File: config.mk
export PLATFORM = asap7
export DESIGN_NAME = core_sequencer_flat
export DESIGN_NICKNAME = d
export VERILOG_FILES = /design/src/rtl/core_seq_pkg.sv /design/src/rtl/core_sequencer_if.sv /design/src/rtl/core_seq_decode.sv /design/src/rtl/core_sequencer.sv /design/src/flat_wrapper.sv
export SDC_FILE = /design/constraint.sdc
export NUM_CORES = 1
export LEC_CHECK = 0
export BUFFER_PORTS_ARGS = -buffer_cell BUFx2_ASAP7_75t_R
export CAP_MARGIN = 10
export CORE_MARGIN = 1.2
export CORE_UTILIZATION = 24
export CORNER = WC
export CTS_BUF_LIST = BUFx8_ASAP7_75t_R
export DETAILED_ROUTE_END_ITERATION = 10
export GPL_TIMING_DRIVEN = 1
export PLACE_DENSITY = 0.55
export SLEW_MARGIN = 20
export SYNTH_ARGS = -nofsm -noshare
export SYNTH_HDL_FRONTEND = slang
export SYNTH_SLANG_ARGS = --single-unit
File: constraint.sdc
# times in ps, capacitances in fF
create_clock -name clk -period 330 [get_ports clk]
set_input_delay 49.5 -clock clk [delete_from_list [all_inputs] [get_ports clk]]
set_output_delay 49.5 -clock clk [all_outputs]
set_load 2 [all_outputs]
File: src/rtl/core_seq_pkg.sv
// Shared encodings for the core sequencer: FSM states, opcodes, instruction
// classes and the imm_sel / wb_sel codes driven to the datapath.
package core_seq_pkg;

    typedef enum logic [2:0] {
        ST_FETCH  = 3'd0,
        ST_DECODE = 3'd1,
        ST_EXEC   = 3'd2,
        ST_MEM    = 3'd3,
        ST_WB     = 3'd4,
        ST_TRAP   = 3'd5
    } state_t;

    typedef enum logic [2:0] {
        CLS_R      = 3'd0,
        CLS_I      = 3'd1,
        CLS_LOAD   = 3'd2,
        CLS_STORE  = 3'd3,
        CLS_BRANCH = 3'd4
    } instr_class_t;

    localparam logic [6:0] OP_R      = 7'b0110011;
    localparam logic [6:0] OP_I      = 7'b0010011;
    localparam logic [6:0] OP_LOAD   = 7'b0000011;
    localparam logic [6:0] OP_STORE  = 7'b0100011;
    localparam logic [6:0] OP_BRANCH = 7'b1100011;

    localparam logic [1:0] IMM_I  = 2'd0;
    localparam logic [1:0] IMM_S  = 2'd1;
    localparam logic [1:0] IMM_B  = 2'd2;
    localparam logic [1:0] WB_ALU = 2'd0;
    localparam logic [1:0] WB_MEM = 2'd1;

    // Immediate format used by each class; R-type does not read it.
    function automatic logic [1:0] imm_sel_for(input instr_class_t c);
        logic [1:0] sel;
        case (c)
            CLS_STORE:  sel = IMM_S;
            CLS_BRANCH: sel = IMM_B;
            default:    sel = IMM_I;
        endcase
        return sel;
    endfunction

endpackage

File: src/rtl/core_sequencer_if.sv
// Control bus between the core sequencer (master) and the datapath/memories (slave).
interface core_sequencer_if;

    logic       imem_ready;
    logic       dmem_ready;
    logic [6:0] opcode;
    logic       branch_taken;
    logic       imem_req;
    logic       ir_write;
    logic       dmem_req;
    logic       dmem_we;
    logic       reg_write;
    logic       op_b;
    logic       pc_write;
    logic       pc_src;
    logic [1:0] imm_sel;
    logic [1:0] wb_sel;
    logic       trap;
    logic [2:0] state;

    modport master (
        input  imem_ready, dmem_ready, opcode, branch_taken,
        output imem_req, ir_write, dmem_req, dmem_we, reg_write, op_b,
               pc_write, pc_src, imm_sel, wb_sel, trap, state
    );

    modport slave (
        output imem_ready, dmem_ready, opcode, branch_taken,
        input  imem_req, ir_write, dmem_req, dmem_we, reg_write, op_b,
               pc_write, pc_src, imm_sel, wb_sel, trap, state
    );

endinterface

File: src/rtl/core_seq_decode.sv
// Combinational opcode classifier: maps opcode[6:0] to an instruction class
// and flags anything outside the supported set as illegal.
module core_seq_decode
    import core_seq_pkg::*;
(
    input  logic [6:0]   opcode,
    output instr_class_t iclass,
    output logic         illegal
);

    // Opcode to class lookup.
    always_comb begin
        iclass  = CLS_R;
        illegal = 1'b0;
        case (opcode)
            OP_R:      iclass = CLS_R;
            OP_I:      iclass = CLS_I;
            OP_LOAD:   iclass = CLS_LOAD;
            OP_STORE:  iclass = CLS_STORE;
            OP_BRANCH: iclass = CLS_BRANCH;
            default:   illegal = 1'b1;
        endcase
    end

endmodule

File: src/rtl/core_sequencer.sv
// Multi-cycle control FSM for a small RISC-V style core.
// Optional retired-instruction counter enabled by CORE_SEQ_RETIRE_CNT_EN.
module core_sequencer
    import core_seq_pkg::*;
#(
    parameter int CNT_W = 32
) (
    input  logic             clk,
    input  logic             rst,
`ifdef CORE_SEQ_RETIRE_CNT_EN
    output logic [CNT_W-1:0] retired,
`endif
    core_sequencer_if.master bus
);

    state_t       state_q;
    state_t       state_nx;
    instr_class_t iclass_q;
    instr_class_t iclass_nx;
    instr_class_t dec_class;
    logic         dec_illegal;

    logic       imem_req_raw;
    logic       ir_write_raw;
    logic       dmem_req_raw;
    logic       dmem_we_raw;
    logic       reg_write_raw;
    logic       op_b_raw;
    logic       pc_write_raw;
    logic       pc_src_raw;
    logic [1:0] imm_sel_raw;
    logic [1:0] wb_sel_raw;
    logic       trap_raw;

    core_seq_decode u_decode (
        .opcode  (bus.opcode),
        .iclass  (dec_class),
        .illegal (dec_illegal)
    );

    // State and latched instruction class.
    always_ff @(posedge clk or posedge rst) begin
        if (rst) begin
            state_q  <= ST_FETCH;
            iclass_q <= CLS_R;
        end else begin
            state_q  <= state_nx;
            iclass_q <= iclass_nx;
        end
    end

    // Next-state and control decode from state and latched class.
    always_comb begin
        state_nx      = state_q;
        iclass_nx     = iclass_q;
        imem_req_raw  = 1'b0;
        ir_write_raw  = 1'b0;
        dmem_req_raw  = 1'b0;
        dmem_we_raw   = 1'b0;
        reg_write_raw = 1'b0;
        op_b_raw      = 1'b0;
        pc_write_raw  = 1'b0;
        pc_src_raw    = 1'b0;
        imm_sel_raw   = IMM_I;
        wb_sel_raw    = WB_ALU;
        trap_raw      = 1'b0;
        case (state_q)
            ST_FETCH: begin
                imem_req_raw = 1'b1;
                if (bus.imem_ready) begin
                    ir_write_raw = 1'b1;
                    state_nx     = ST_DECODE;
                end else begin
                    state_nx = ST_FETCH;
                end
            end
            ST_DECODE: begin
                if (dec_illegal) begin
                    state_nx = ST_TRAP;
                end else begin
                    iclass_nx = dec_class;
                    state_nx  = ST_EXEC;
                end
            end
            ST_EXEC: begin
                op_b_raw    = (iclass_q != CLS_R) && (iclass_q != CLS_BRANCH);
                imm_sel_raw = imm_sel_for(iclass_q);
                case (iclass_q)
                    CLS_R, CLS_I:        state_nx = ST_WB;
                    CLS_LOAD, CLS_STORE: state_nx = ST_MEM;
                    CLS_BRANCH: begin
                        pc_write_raw = 1'b1;
                        pc_src_raw   = bus.branch_taken;
                        state_nx     = ST_FETCH;
                    end
                    default:             state_nx = ST_FETCH;
                endcase
            end
            ST_MEM: begin
                dmem_req_raw = 1'b1;
                dmem_we_raw  = (iclass_q == CLS_STORE);
                if (!bus.dmem_ready) begin
                    state_nx = ST_MEM;
                end else if (iclass_q == CLS_LOAD) begin
                    state_nx = ST_WB;
                end else begin
                    // A store retires straight out of MEM.
                    pc_write_raw = 1'b1;
                    state_nx     = ST_FETCH;
                end
            end
            ST_WB: begin
                reg_write_raw = 1'b1;
                pc_write_raw  = 1'b1;
                wb_sel_raw    = (iclass_q == CLS_LOAD) ? WB_MEM : WB_ALU;
                state_nx      = ST_FETCH;
            end
            ST_TRAP: begin
                trap_raw = 1'b1;
                state_nx = ST_TRAP;
            end
            default: state_nx = ST_FETCH;
        endcase
    end

    // Reset masks every output combinationally so requests drop in the same cycle.
    assign bus.imem_req  = imem_req_raw  & ~rst;
    assign bus.ir_write  = ir_write_raw  & ~rst;
    assign bus.dmem_req  = dmem_req_raw  & ~rst;
    assign bus.dmem_we   = dmem_we_raw   & ~rst;
    assign bus.reg_write = reg_write_raw & ~rst;
    assign bus.op_b      = op_b_raw      & ~rst;
    assign bus.pc_write  = pc_write_raw  & ~rst;
    assign bus.pc_src    = pc_src_raw    & ~rst;
    assign bus.imm_sel   = imm_sel_raw   & {2{~rst}};
    assign bus.wb_sel    = wb_sel_raw    & {2{~rst}};
    assign bus.trap      = trap_raw      & ~rst;
    assign bus.state     = state_q       & {3{~rst}};

`ifdef CORE_SEQ_RETIRE_CNT_EN
    logic [CNT_W-1:0] retired_q;

    // Retired-instruction counter, one step per pc_write pulse, wraps naturally.
    always_ff @(posedge clk or posedge rst) begin
        if (rst) begin
            retired_q <= {CNT_W{1'b0}};
        end else if (pc_write_raw) begin
            retired_q <= retired_q + {{(CNT_W-1){1'b0}}, 1'b1};
        end else begin
            retired_q <= retired_q;
        end
    end

    assign retired = retired_q & {CNT_W{~rst}};
`else
    logic cnt_w_unused;
    assign cnt_w_unused = (CNT_W > 0);
`endif

endmodule

File: src/flat_wrapper.sv
// flat-port wrapper written by rule: the top's interface ports become plain ports
module core_sequencer_flat import core_seq_pkg::*;
#(
    parameter int CNT_W = 32
)
  (clk, rst, bus_imem_ready, bus_dmem_ready, bus_opcode, bus_branch_taken, bus_imem_req, bus_ir_write, bus_dmem_req, bus_dmem_we, bus_reg_write, bus_op_b, bus_pc_write, bus_pc_src, bus_imm_sel, bus_wb_sel, bus_trap, bus_state);
  core_sequencer_if bus_i ();
  input  logic clk;
  input  logic rst;
  input wire logic [$bits(bus_i.imem_ready)-1:0] bus_imem_ready;
  input wire logic [$bits(bus_i.dmem_ready)-1:0] bus_dmem_ready;
  input wire logic [$bits(bus_i.opcode)-1:0] bus_opcode;
  input wire logic [$bits(bus_i.branch_taken)-1:0] bus_branch_taken;
  output wire logic [$bits(bus_i.imem_req)-1:0] bus_imem_req;
  output wire logic [$bits(bus_i.ir_write)-1:0] bus_ir_write;
  output wire logic [$bits(bus_i.dmem_req)-1:0] bus_dmem_req;
  output wire logic [$bits(bus_i.dmem_we)-1:0] bus_dmem_we;
  output wire logic [$bits(bus_i.reg_write)-1:0] bus_reg_write;
  output wire logic [$bits(bus_i.op_b)-1:0] bus_op_b;
  output wire logic [$bits(bus_i.pc_write)-1:0] bus_pc_write;
  output wire logic [$bits(bus_i.pc_src)-1:0] bus_pc_src;
  output wire logic [$bits(bus_i.imm_sel)-1:0] bus_imm_sel;
  output wire logic [$bits(bus_i.wb_sel)-1:0] bus_wb_sel;
  output wire logic [$bits(bus_i.trap)-1:0] bus_trap;
  output wire logic [$bits(bus_i.state)-1:0] bus_state;
  assign bus_i.imem_ready = bus_imem_ready;
  assign bus_i.dmem_ready = bus_dmem_ready;
  assign bus_i.opcode = bus_opcode;
  assign bus_i.branch_taken = bus_branch_taken;
  assign bus_imem_req = bus_i.imem_req;
  assign bus_ir_write = bus_i.ir_write;
  assign bus_dmem_req = bus_i.dmem_req;
  assign bus_dmem_we = bus_i.dmem_we;
  assign bus_reg_write = bus_i.reg_write;
  assign bus_op_b = bus_i.op_b;
  assign bus_pc_write = bus_i.pc_write;
  assign bus_pc_src = bus_i.pc_src;
  assign bus_imm_sel = bus_i.imm_sel;
  assign bus_wb_sel = bus_i.wb_sel;
  assign bus_trap = bus_i.trap;
  assign bus_state = bus_i.state;
  core_sequencer #(.CNT_W(CNT_W)) u_core (.clk(clk), .rst(rst), .bus(bus_i));
endmodule
* Word-level counts from Yosys, hierarchy flattened
Index checks and enable logic that the tools add are counted.
Cells by class: equality and inequality tests 15, multiplexer cells 25, bitwise operators 13, reduce and logical (&&, ||, !) cells 8
Operators by type and width (number):
- $mux W1 | 15
- $pmux W3 S5 | 1
- $eq A7 B6 Y1 const B | 2
- $eq A3 B2 Y1 const B | 4
- $pmux W3 S4 | 1
- $and A1 B1 Y1 | 9
- $eq A3 B3 Y1 const B | 3
- $mux W3 | 3
- $eq A7 B2 Y1 const B | 1
- $eq A7 B5 Y1 const B | 1
- $eq A7 B7 Y1 const B | 1
- $eq A3 B1 Y1 const B | 2
- $logic_not A3 Y1 | 2
- $pmux W3 S2 | 1
- $reduce_or A5 Y1 | 1
- $and A2 B2 Y2 | 2
- $mux W2 | 2
- $pmux W2 S2 | 1
- $reduce_or A2 Y1 | 2
- $and A3 B3 Y3 | 1
- $ne A3 B3 Y1 const B | 1
- $pmux W1 S3 | 1
- $reduce_bool A3 Y1 | 1
- $reduce_and A2 Y1 | 1
- other kinds (2) | 2
Word-level totals: register bits 6, input bits 12, output and inout bits 16, word-level logic and storage cells 63

* Logic depth before layout (Yosys ltp)
Gate-level depths: netlist of the first run.
depth after elaboration 5, gate-level depth with buffers 6, gate-level depth less buffers 4

* By module
From an unflattened synthesis of the first run, not the netlist that was laid out.
Unflattened totals: cell total of the unflattened synthesis 74, area, all modules 8.442 um^2
Modules (own cells, without submodules):
- core_sequencer | times used 1, cells an instance 64, area an instance 7.450 um^2, sequential area each 2.274 um^2
- core_seq_decode | times used 1, cells an instance 10, area an instance 0.991 um^2, sequential area each 0.000 um^2

* Worst setup path before layout of the first run
No wires, ideal clock.
path type flip-flop to output port, start register u_core.state_q[1], end output bus_pc_write, data arrival time 324.1 ps, required time 280.5 ps, setup slack -43.6 ps, cell stages (with the launch flop) 6, buffers on the path 1, path through DFFASRHQNx1 -> INVx1 -> AND4x2 -> AND4x1 -> BUFx3 -> OR3x2
Between the ends: word-level cells in the longest chain between the ends 3, elaborated cells on any way between the ends 5, classes of those cells 3 x eq/ne; 1 x mux; 1 x bitwise
Ends and longest elaborated chain:
- start: declaration | line core_sequencer.sv:16 | state_t state_q;
- start signal: assignment | line core_sequencer.sv:47 | state_q <= state_nx;
- $eq A3 B3 Y1 / $eq A3 B2 Y1 (equally long branches) | line core_sequencer.sv:67 | case (state_q)
- $pmux W1 S3 (*) | line core_sequencer.sv:67
- $and A1 B1 Y1 (*) | line core_sequencer.sv:133 | assign bus.pc_write = pc_write_raw & ~rst;
- end: declaration | line flat_wrapper.sv:20 | output wire logic [$bits(bus_i.pc_write)-1:0] bus_pc_write;
Every way passes the cells marked *; elsewhere a longest branch is shown, timed or not.

* Worst setup path in the final report of the first run
start register u_core.state_q[2], end output bus_wb_sel[0]
Between the ends: word-level cells in the longest chain between the ends 3
Ends and longest elaborated chain:
- $eq A3 B3 Y1 | line core_sequencer.sv:67
- $mux W2 | line core_sequencer.sv:67
- $and A2 B2 Y2 | line core_sequencer.sv:136 | assign bus.wb_sel = wb_sel_raw & {2{~rst}};
- end: declaration | line flat_wrapper.sv:23 | output wire logic [$bits(bus_i.wb_sel)-1:0] bus_wb_sel;
Every way passes these cells.

==> metrics.md, run 1 <==
| Metric | Value |
|---|---|
| WL/cell | 1.344 um |
| Setup ws final | -65.78 ps |
| Overall Power | 0.1227 mW |
| Type of origin of the critical path | register |
| Reg2Reg Depth | 5 |
| Ys async rst share | 1.000 |
| Largest net degree at the start of global routing | 9 |
| Ys Warns | 1 |
| Crit Path Max Fanout | 4 |
| Largest family of logic cells by synthesized area | simple AND/OR/NAND/NOR gates |
| Worst vdd ir | 4.625 mV |
| Initial DRC count | 23 |
| Count of final setup violators | 15 |
| Outcome | finished, violations left |
| I/O pins | 28 |
| Via count | 810 |
| Clk_skew | 0.9122 ps |
| DRT antenna net count | 0 |
| H-tree depth | 1 |
| Tcrit/Tclk final | 1.199 |
| Worst r2r src | u_core.state_q[2] |
| Die W | 8.190 um |
| Fin Hold WS | 17.35 ps |
| CTS tree | built |
| Failing checks | negative setup slack |
| Max-cap violation count | 0 |
| CTS root buf | BUFx8 |
| Worst slew margin | 0.8205 |
| Unrepaired setup endpoints after global routing | true |
| Final Hold Fails | 0 |
| RR Endpoint | u_core.iclass_q[0] |
| CTS max path bufs | 2 |
| Port buffer count | 26 |
| Drt drc | 0 |
| Hold crit path type | in -> reg |
| Layout area overhead | 85.87% |
| Share of cells above drive strength 1 | 0.6585 |
| Synth unique cells | 28 |
| Final instance area | 14.96 um2 |
| DP HPWL | 178.6 um |
| Cells after Synth | 69 |
| Slew @ Worst Pin | 57.44 ps |
| Mapped Area | 8.048 um2 |
| Pleak | 256.9 nW |
| Flops & latches, synth | 6 |
| Crit Path Class | reg -> out |
| Fmax | 2527 MHz |
| End of the critical path | bus_wb_sel[0] |
| Core area | 30.91 um2 |
| Post-layout minimum cycle time | 395.8 ps |
| Avg Vias per Cell | 4.969 |
| Clock insertion delay at the later pin of the skew report | 58 ps |
| Row Count | 20 |
| Req. time, crit path | 281 ps |
| Most frequent cells in the layout | 24 x BUFx2, 16 x BUFx6f, 12 x BUFx3 |
| Worst EP arrival | 346 ps |
| TritonCTS sink count | 6 |
| Post-synthesis adder-cell area fraction | 0 |
| Power density over cell area | 8202 mW/mm2 |
| Vias in the first global route | 812 |
| CTS clk-pin slew, worst paths | 14 ps |
| # diodes | 0 |
| Post-synthesis xor/xnor area fraction | 0.01993 |
| Post-synthesis sequential area ratio | 0.2826 |
| TritonCTS buffer count | 3 |
| CP Capture Type | output port |
| Commonest non-fill, non-tap cell in the layout | BUFx2 |
| Total gr overflow | 0 |
| CP startpoint | u_core.state_q[2] |
| Detailed Route WL | 219 um |
| Synthesized area per cell | 0.1166 um2 |
| Slew Limit Fails | 0 |
| Simple-Gate Fraction of Synth Area | 0.3949 |
| Drt first pass iters | 2 |
| Cts hold-fix bufs | 0 |
| All-layer global routing usage | 0.04195 |
| GP Congestion | 0.4870 |
| Compound-gate portion of the synthesized area | 0.1594 |
| Post-Layout Cell Count | 163 |
| Flop2flop setup slack | -4 ps |
| Placed inst area | 12.35 um2 |
| DP Cell Count | 153 |
| Top_reg_cell synth | DFFASRHQNx1 |
| First-pass GRT wire length | 357 um |
| Layout Nets | 137 |
| Initial Util | 0.2604 |
| Die ar. | 67.08 um2 |
| Die height | 8.190 um |
per-layer routing:
layer  part of all wire  GRT usage  up-vias  wire length [um]
M7                    0          0        -                 0
M6                    0          0        0                 0
M5                0.059    0.02652        0                13
M4                 0.13    0.01766       12                29
M3                 0.47    0.07981       54               102
M2                 0.34    0.08324      408                74
M1                    -          -      336                 -
worst min path at each step:
| stage | from | endpoint | slack, ps | cells after the start |
|---|---|---|---|---|
| after floorplan | rst | u_core.iclass_q[0] | 34 | 1 |
| after global placement | bus_opcode[4] | u_core.iclass_q[1] | 80 | 2 |
| after detailed placement | bus_opcode[4] | u_core.iclass_q[1] | 81 | 2 |
| after CTS | bus_opcode[4] | u_core.iclass_q[1] | 18 | 2 |
| after global routing | bus_opcode[4] | u_core.iclass_q[1] | 18 | 2 |
| final | bus_opcode[4] | u_core.iclass_q[1] | 17 | 2 |
critical path: stages (launching register included):
cell and delay [ps]:
DFFASRHQNx1 103, BUFx3 46, NOR2x2 18, AND3x4 44
AND4x2 50, BUFx6f 27
synth_stat cells, types with 4 or more instances:
| cell | count | area, um2 |
|---|---|---|
| AND2x2 | 4 | 0.3499 |
| AND4x2 | 5 | 0.5832 |
| AND3x1 | 6 | 0.5249 |
| OA21x2 | 4 | 0.4082 |
| DFFASRHQNx1 | 6 | 2.274 |
| BUFx3 | 4 | 0.3499 |
| AO21x1 | 4 | 0.3499 |
| NOR2x1 | 4 | 0.3499 |
| INVx1 | 7 | 0.3062 |
cell type report:
cell class              count  area [um2]
multi-input cells          45       5.045
flip-flops and latches      6       2.274
repair buffers             52       5.132
fillers                   167       15.95
clock buffers               3      0.5249
tie cells                   7      0.3062
inverters                  10      0.5103
well taps                  40       1.166
state kept, by name, indices dropped and copies added (netlist names):
name             flops
u_core.iclass_q      3
u_core.state_q       3
cells by family (layout without fill, tap and decap cells):
family / Yosys count / in the layout
flops: 6 / 6
other cells: 2 / 7
compound gates: 12 / 12
buf+inv: 16 / 65
xor+xnor: 1 / 1
simple gates: 32 / 32
repair_timing:
item                                    CTS  global route
setup buffers                             4             8
pin swaps                                 7            11
resized for setup                        28            22
cloned                                    0             0
endpoints found under the setup margin   15            19
stage by stage:
step | TNS, ps | utilization | setup WS, ps
after floorplan | -65.39 | - | -32.14
after global placement | -57.48 | 0.3995 | -13.15
after detailed placement | -65.89 | 0.3995 | -15.36
after CTS | -594.5 | 0.4528 | -67.42
after global routing | -763.5 | 0.4840 | -77.24
final | -605.5 | 0.4840 | -65.78
power breakdown:
part           leakage, nW  switching, mW  internal, mW  total (mW)
logic                  232         0.0285        0.0375      0.0662
clock network         9.90        0.00658        0.0240      0.0306
registers             15.3        0.00368        0.0222      0.0259
total                  257         0.0388        0.0837       0.123
(Power assumes the default switching activity.)
==> run 2, diff against run 1 <==
--- a/config.mk
+++ b/config.mk
@@ -12,7 +12,7 @@
 export CORNER = WC
 export CTS_BUF_LIST = BUFx8_ASAP7_75t_R
 export DETAILED_ROUTE_END_ITERATION = 10
-export GPL_TIMING_DRIVEN = 1
+export GPL_TIMING_DRIVEN = 0
 export PLACE_DENSITY = 0.55
 export SLEW_MARGIN = 20
 export SYNTH_ARGS = -nofsm -noshare
==> metrics.md, run 2 (synthesis gave the netlist of run 1 again) <==
| Metric | Value |
|---|---|
| Drt first pass iters | 2 (unchanged) |
| Multi-input combinational cell area | 4.811 um2 (-4.6%) |
| CP max-delay cell | DFFASRHQNx1 |
| Reg area | 2.274 um2 (unchanged) |
| I/O pins | 28 (unchanged) |
| CTS tree | built |
| Crit Path Class | reg -> out |
| Most frequent cells in the layout | 24 x BUFx2, 12 x BUFx3, 9 x BUFx6f |
| Layout Nets | 131 (-4.4%) |
| WL/cell | 1.338 um (-0.44%) |
| Slew Limit Fails | 0 (unchanged) |
| Slew @ Worst Pin | 57.14 ps (-0.2985 ps) |
| Worst EP arrival | 344 ps (-2 ps) |
| GP Congestion | 0.4714 (-3.2%) |
| H-tree depth | 1 (unchanged) |
| Clock insertion delay at the later pin of the skew report | 58 ps (about the same) |
| Clk_skew | 0.9134 ps (+0.001179 ps) |
| M2 wire length | 78 um (+5.4%) |
| Via count | 786 (-3.0%) |
| # fillers | 173 (+3.6%) |
| Placed inst area | 11.40 um2 (-7.7%) |
| Flop2flop setup slack | -9 ps (-5 ps) |
| Port buffer count | 26 (unchanged) |
| Final instance area | 14.00 um2 (-6.4%) |
| CTS max path bufs | 2 (unchanged) |
| Die ar. | 67.08 um2 (unchanged) |
| Reg2Reg Depth | 6 (+1) |
| Req. time, crit path | 281 ps (about the same) |
| Crit path buf inv count | 3 (+1) |
| CP Capture Type | output port |
| # diodes | 0 (unchanged) |
| Fmax | 2540 MHz (+0.52%) |
| Hold path depth | 2 (unchanged) |
| All-layer global routing usage | 0.03983 (-0.002121) |
| Total gr overflow | 0 (unchanged) |
| Avg Vias per Cell | 5.006 (+0.75%) |
| Worst r2r src | u_core.state_q[2] |
| Initial Util | 0.2604 (unchanged) |
| Tcrit/Tclk final | 1.193 (-0.006168) |
| Worst vdd ir | 4.816 mV (+4.1%) |
| DRT antenna net count | 0 (unchanged) |
| TritonCTS buffer count | 3 (unchanged) |
| CTS root buf | BUFx8 |
| Drt drc | 0 (unchanged) |
| HP Start | bus_opcode[4] |
| Row Count | 20 (unchanged) |
| Worst slew margin | 0.8214 (+0.0009330) |
| Setup ws final | -63.74 ps (+2.036 ps) |
| Crit Path Max Fanout | 2 (-2) |
| Cts hold-fix bufs | 0 (unchanged) |
| DP HPWL | 158.8 um (-11%) |
| Type of origin of the critical path | register |
| Top delay family on crit path | simple AND/OR/NAND/NOR gates |
| Post-Layout Cell Count | 157 (-3.7%) |
| Share of cells above drive strength 1 | 0.6325 (-0.02606) |
| Vias in the first global route | 757 (-6.8%) |
| Detailed Route WL | 210 um (-4.1%) |
| Pleak | 234.7 nW (-8.7%) |
| Hold crit path type | in -> reg |
| Fin Hold WS | 17.01 ps (-0.3373 ps) |
| Die height | 8.190 um (unchanged) |
| Final core occ | 0.4528 (-0.03113) |
| Layout area overhead | 73.92% |
| Outcome | finished, violations left |
| Commonest non-fill, non-tap cell in the layout | BUFx2 |
| Biggest regs | u_core.iclass_q (3), u_core.state_q (3) |
| CP cell instances | INVx2, BUFx3, AND4x2, AND3x1, OR3x2, BUFx6f |
| DP Cell Count | 140 (-8.5%) |
| Final Hold Fails | 0 (unchanged) |
| CTS clk-pin slew, worst paths | 14 ps (about the same) |
| Power density over cell area | 8430 mW/mm2 (+2.8%) |
| RR Endpoint | u_core.iclass_q[0] |
| M3 wire len | 97 um (-4.9%) |
| Worst Hold Path EP | u_core.iclass_q[1] |
| Unrepaired setup endpoints after global routing | true |
| Largest net degree at the start of global routing | 10 (+1) |
| Count of final setup violators | 14 (-1) |
| Crit-path max cell delay | 101 ps (-2 ps) |
| TritonCTS sink count | 6 (unchanged) |
| Die W | 8.190 um (unchanged) |
| Core area | 30.91 um2 (unchanged) |
| M4 wire length | 23 um (-21%) |
| Post-layout minimum cycle time | 393.7 ps (-2.036 ps) |
| First-pass GRT wire length | 341 um (-4.5%) |
| Max-cap violation count | 0 (unchanged) |
| Failing checks | negative setup slack |
| Initial DRC count | 8 (-65%) |
-- run 2: report_power, final --
group	internal [mW]	switching [mW]	total [mW]	leakage (nW)
Clock	0.0240	0.00639	0.0304	9.90
Sequential	0.0222	0.00296	0.0252	15.3
Combinational	0.0341	0.0281	0.0624	209
Total	0.0803	0.0375	0.118	235
-- run 2: what timing repair did --
item	in CTS	in global routing
setup buffers	17	0
pin swaps	9	4
gates resized for setup	32	5
endpoints found under the setup margin	14	18
-- run 2: metal layers --
metal	vias to the layer above	GRT usage	share of wire
M1	324	-	-
M7	-	0	0
M6	0	0	0
M3	46	0.07653	0.46
M5	0	0.02020	0.048
M2	406	0.08224	0.37
M4	10	0.01705	0.11
-- run 2: final cells by class --
class,instances,area share
plain buffers,3,0.02604
clock buffers,3,0.03750
inverters,10,0.03854
multi-input cells,45,0.3438
flip-flops and latches,6,0.1625
well taps,40,0.08333
tie cells,7,0.02188
repair buffers,43,0.2865
-- run 2: worst max-delay path by stage --
stage                            startpoint           end  slack (ps)  cells after the start
after global routing      u_core.state_q[0]    bus_pc_src         -73                      5
after global placement    u_core.state_q[1]    bus_pc_src         -71                      6
after CTS                 u_core.state_q[1]  bus_pc_write         -64                      5
final                     u_core.state_q[1]  bus_pc_write         -64                      6
after detailed placement  u_core.state_q[1]    bus_pc_src         -71                      6
after floorplan           u_core.state_q[1]  bus_pc_write         -32                      5
-- run 2: stage by stage --
stage          total power [mW]  setup TNS (ps)  setup WS [ps]
6_report                 0.1180          -458.5         -63.74
5_1_grt                  0.1230          -601.1         -72.73
4_1_cts                  0.1158          -454.8         -63.97
3_5_place_dp            0.07042          -241.4         -70.78
3_3_place_gp            0.07017          -240.1         -70.90
2_1_floorplan           0.06068          -65.39         -32.14
==> run 3, diff against run 2 <==
==> constraint.sdc (replaced) <==
# times in ps, capacitances in fF
create_clock -name clk -period 340 [get_ports clk]
set_input_delay 51 -clock clk [delete_from_list [all_inputs] [get_ports clk]]
set_output_delay 51 -clock clk [all_outputs]
set_load 2 [all_outputs]
==> metrics.md, run 3 (synthesis gave the netlist of run 1 again) <==
| Metric | Value |
|---|---|
| Share of cells above drive strength 1 | 0.6325 (unchanged) |
| CTS tree | built |
| Row Count | 20 (unchanged) |
| Power density over cell area | 8308 mW/mm2 (-1.5%) |
| H-tree depth | 1 (unchanged) |
| Clock insertion delay at the later pin of the skew report | 58 ps (about the same) |
| Most frequent cells in the layout | 25 x BUFx2, 12 x BUFx3, 8 x BUFx6f |
| Placed inst area | 11.34 um2 (-0.51%) |
| Slew Limit Fails | 0 (unchanged) |
| DP HPWL | 159 um (+0.13%) |
| Drt drc | 0 (unchanged) |
| DRT antenna net count | 0 (unchanged) |
| Top routing layer in use | M5 |
| Tcrit/Tclk final | 1.159 |
| CP max-delay cell | DFFASRHQNx1 |
| Clk_skew | 0.9374 ps (+0.02398 ps) |
| Commonest non-fill, non-tap cell in the layout | BUFx2 |
| Die height | 8.190 um (unchanged) |
| Final Hold Fails | 0 (unchanged) |
| Req. time, crit path | 289 ps (+8 ps) |
| GP Congestion | 0.4722 (+0.17%) |
| Initial DRC count | 6 (-2) |
| M2 wire length | 84 um (+7.7%) |
| Initial Util | 0.2604 (unchanged) |
| Crit Path Max Fanout | 3 (+1) |
| Post-Layout Cell Count | 157 (unchanged) |
| Largest net degree at the start of global routing | 10 (unchanged) |
| Die ar. | 67.08 um2 (unchanged) |
| Worst EP arrival | 343 ps (about the same) |
| CTS max path bufs | 2 (unchanged) |
| # fillers | 175 (+1.2%) |
| TritonCTS buffer count | 3 (unchanged) |
| Slew @ Worst Pin | 57.96 ps (+0.8199 ps) |
| M4 wire length | 21 um (-8.7%) |
| Layout Nets | 131 (unchanged) |
| Via count | 766 (-2.5%) |
| Pre-CTS setup slack | -63.32 ps (+7.460 ps) |
| WL/cell | 1.280 um (-4.3%) |
| All-layer global routing usage | 0.03886 (-0.0009625) |
| Total gr overflow | 0 (unchanged) |
| Worst vdd ir | 4.911 mV (+2.0%) |
| Drt first pass iters | 2 (unchanged) |
| Avg Vias per Cell | 4.879 (-2.5%) |
| First-pass GRT wire length | 339 um (-0.59%) |
| Max-cap violation count | 0 (unchanged) |
| Type of origin of the critical path | register |
| Crit-path max cell delay | 97 ps (-3 ps) |
| M3 wire len | 85 um (-12%) |
| Pleak | 231.6 nW (-1.3%) |
| Setup ws final | -54.12 ps (+9.619 ps) |
| Top delay family on crit path | simple AND/OR/NAND/NOR gates |
| CP Capture Type | output port |
| Crit Path Class | reg -> out |
| Hold crit path type | in -> reg |
| Crit path buf inv count | 3 (unchanged) |
| Count of final setup violators | 16 (+2) |
| CTS root buf | BUFx8 |
| Detailed Route WL | 201 um (-4.3%) |
| DP Cell Count | 140 (unchanged) |
| I/O pins | 28 (unchanged) |
| CP cell instances | INVx2, BUFx3, AND4x2, AND3x1, OR3x2, BUFx6f |
| Cts hold-fix bufs | 0 (unchanged) |
| Die W | 8.190 um (unchanged) |
| CTS clk-pin slew, worst paths | 14 ps (about the same) |
| Unrepaired setup endpoints after global routing | true |
| Outcome | finished, violations left |
| Layout area overhead | 72.83% |
| Core area | 30.91 um2 (unchanged) |
| Final instance area | 13.91 um2 (-0.63%) |
| Fmax | 2537 MHz |
| # diodes | 0 (unchanged) |
| Biggest regs | u_core.iclass_q (3), u_core.state_q (3) |
| Port buffer count | 26 (unchanged) |
| Failing checks | negative setup slack |
| Vias in the first global route | 769 (+1.6%) |
| Post-layout minimum cycle time | 394.1 ps |
| Worst slew margin | 0.8189 (-0.002562) |
| TritonCTS sink count | 6 (unchanged) |
==> run 3: cell types whose count changed in the layout (fill, tap and decap cells not counted) <==
cell | before | now
BUFx2 | 24 | 25
INVx3 | 1 | 2
BUFx6f | 9 | 8
INVx4 | 1 | 0
==> run 3: metrics by stage <==
step	power [mW]	TNS, ps	utilization	hold WS [ps]
floorplan	0.05842	-47.08	-	35.15
global placement	0.06768	-181.6	0.3670	76.74
detailed placement	0.06774	-185.5	0.3670	77.31
CTS	0.1109	-369.9	0.4302	19.53
global route	0.1212	-588.7	0.4500	20.77
finish	0.1156	-448.7	0.4500	18.66
==> run 3: path summary, 6_finish.rpt <==
path	from	depth (start not counted)	end	slack, ps
max	u_core.state_q[1]	6	bus_pc_write	-54
min	bus_opcode[4]	2	u_core.iclass_q[1]	19
max reg2reg	u_core.state_q[2]	7	u_core.iclass_q[0]	-26
min reg2reg	u_core.iclass_q[0]	2	u_core.iclass_q[0]	117
max in group asynchronous	rst	2	u_core.iclass_q[2]	299
min in group asynchronous	rst	2	u_core.state_q[2]	19
==> run 3: what timing repair did <==
action / 4_1_cts / 5_1_grt
setup buffers: 14 / 4
gates resized for setup: 22 / 10
endpoints found under the hold margin: 0 / 0
endpoints found under the setup margin: 10 / 15
pin swaps: 7 / 7
==> run 3: final cells by class <==
type                    count  area, um2  area share
plain buffers               3     0.3645     0.02621
clock buffers               3     0.5249     0.03774
inverters                  10     0.5249     0.03774
multi-input cells          45      4.811      0.3459
flip-flops and latches      6      2.274      0.1635
well taps                  40      1.166     0.08386
tie cells                   7     0.3062     0.02201
repair buffers             43      3.937      0.2830
==> run 3: report_power, final <==
group | total, mW | internal (mW) | switching [mW]
logic | 0.0611 | 0.0342 | 0.0267
clock network | 0.0297 | 0.0233 | 0.00638
registers | 0.0248 | 0.0216 | 0.00326
total | 0.116 | 0.0790 | 0.0363
==> run 3: per-layer routing <==
metal | track usage | vias up
M1 | - | 324
M2 | 0.09091 | 388
M3 | 0.06901 | 43
M4 | 0.01035 | 11
M5 | 0.02146 | 0
M6 | 0 | 0
M7 | 0 | -
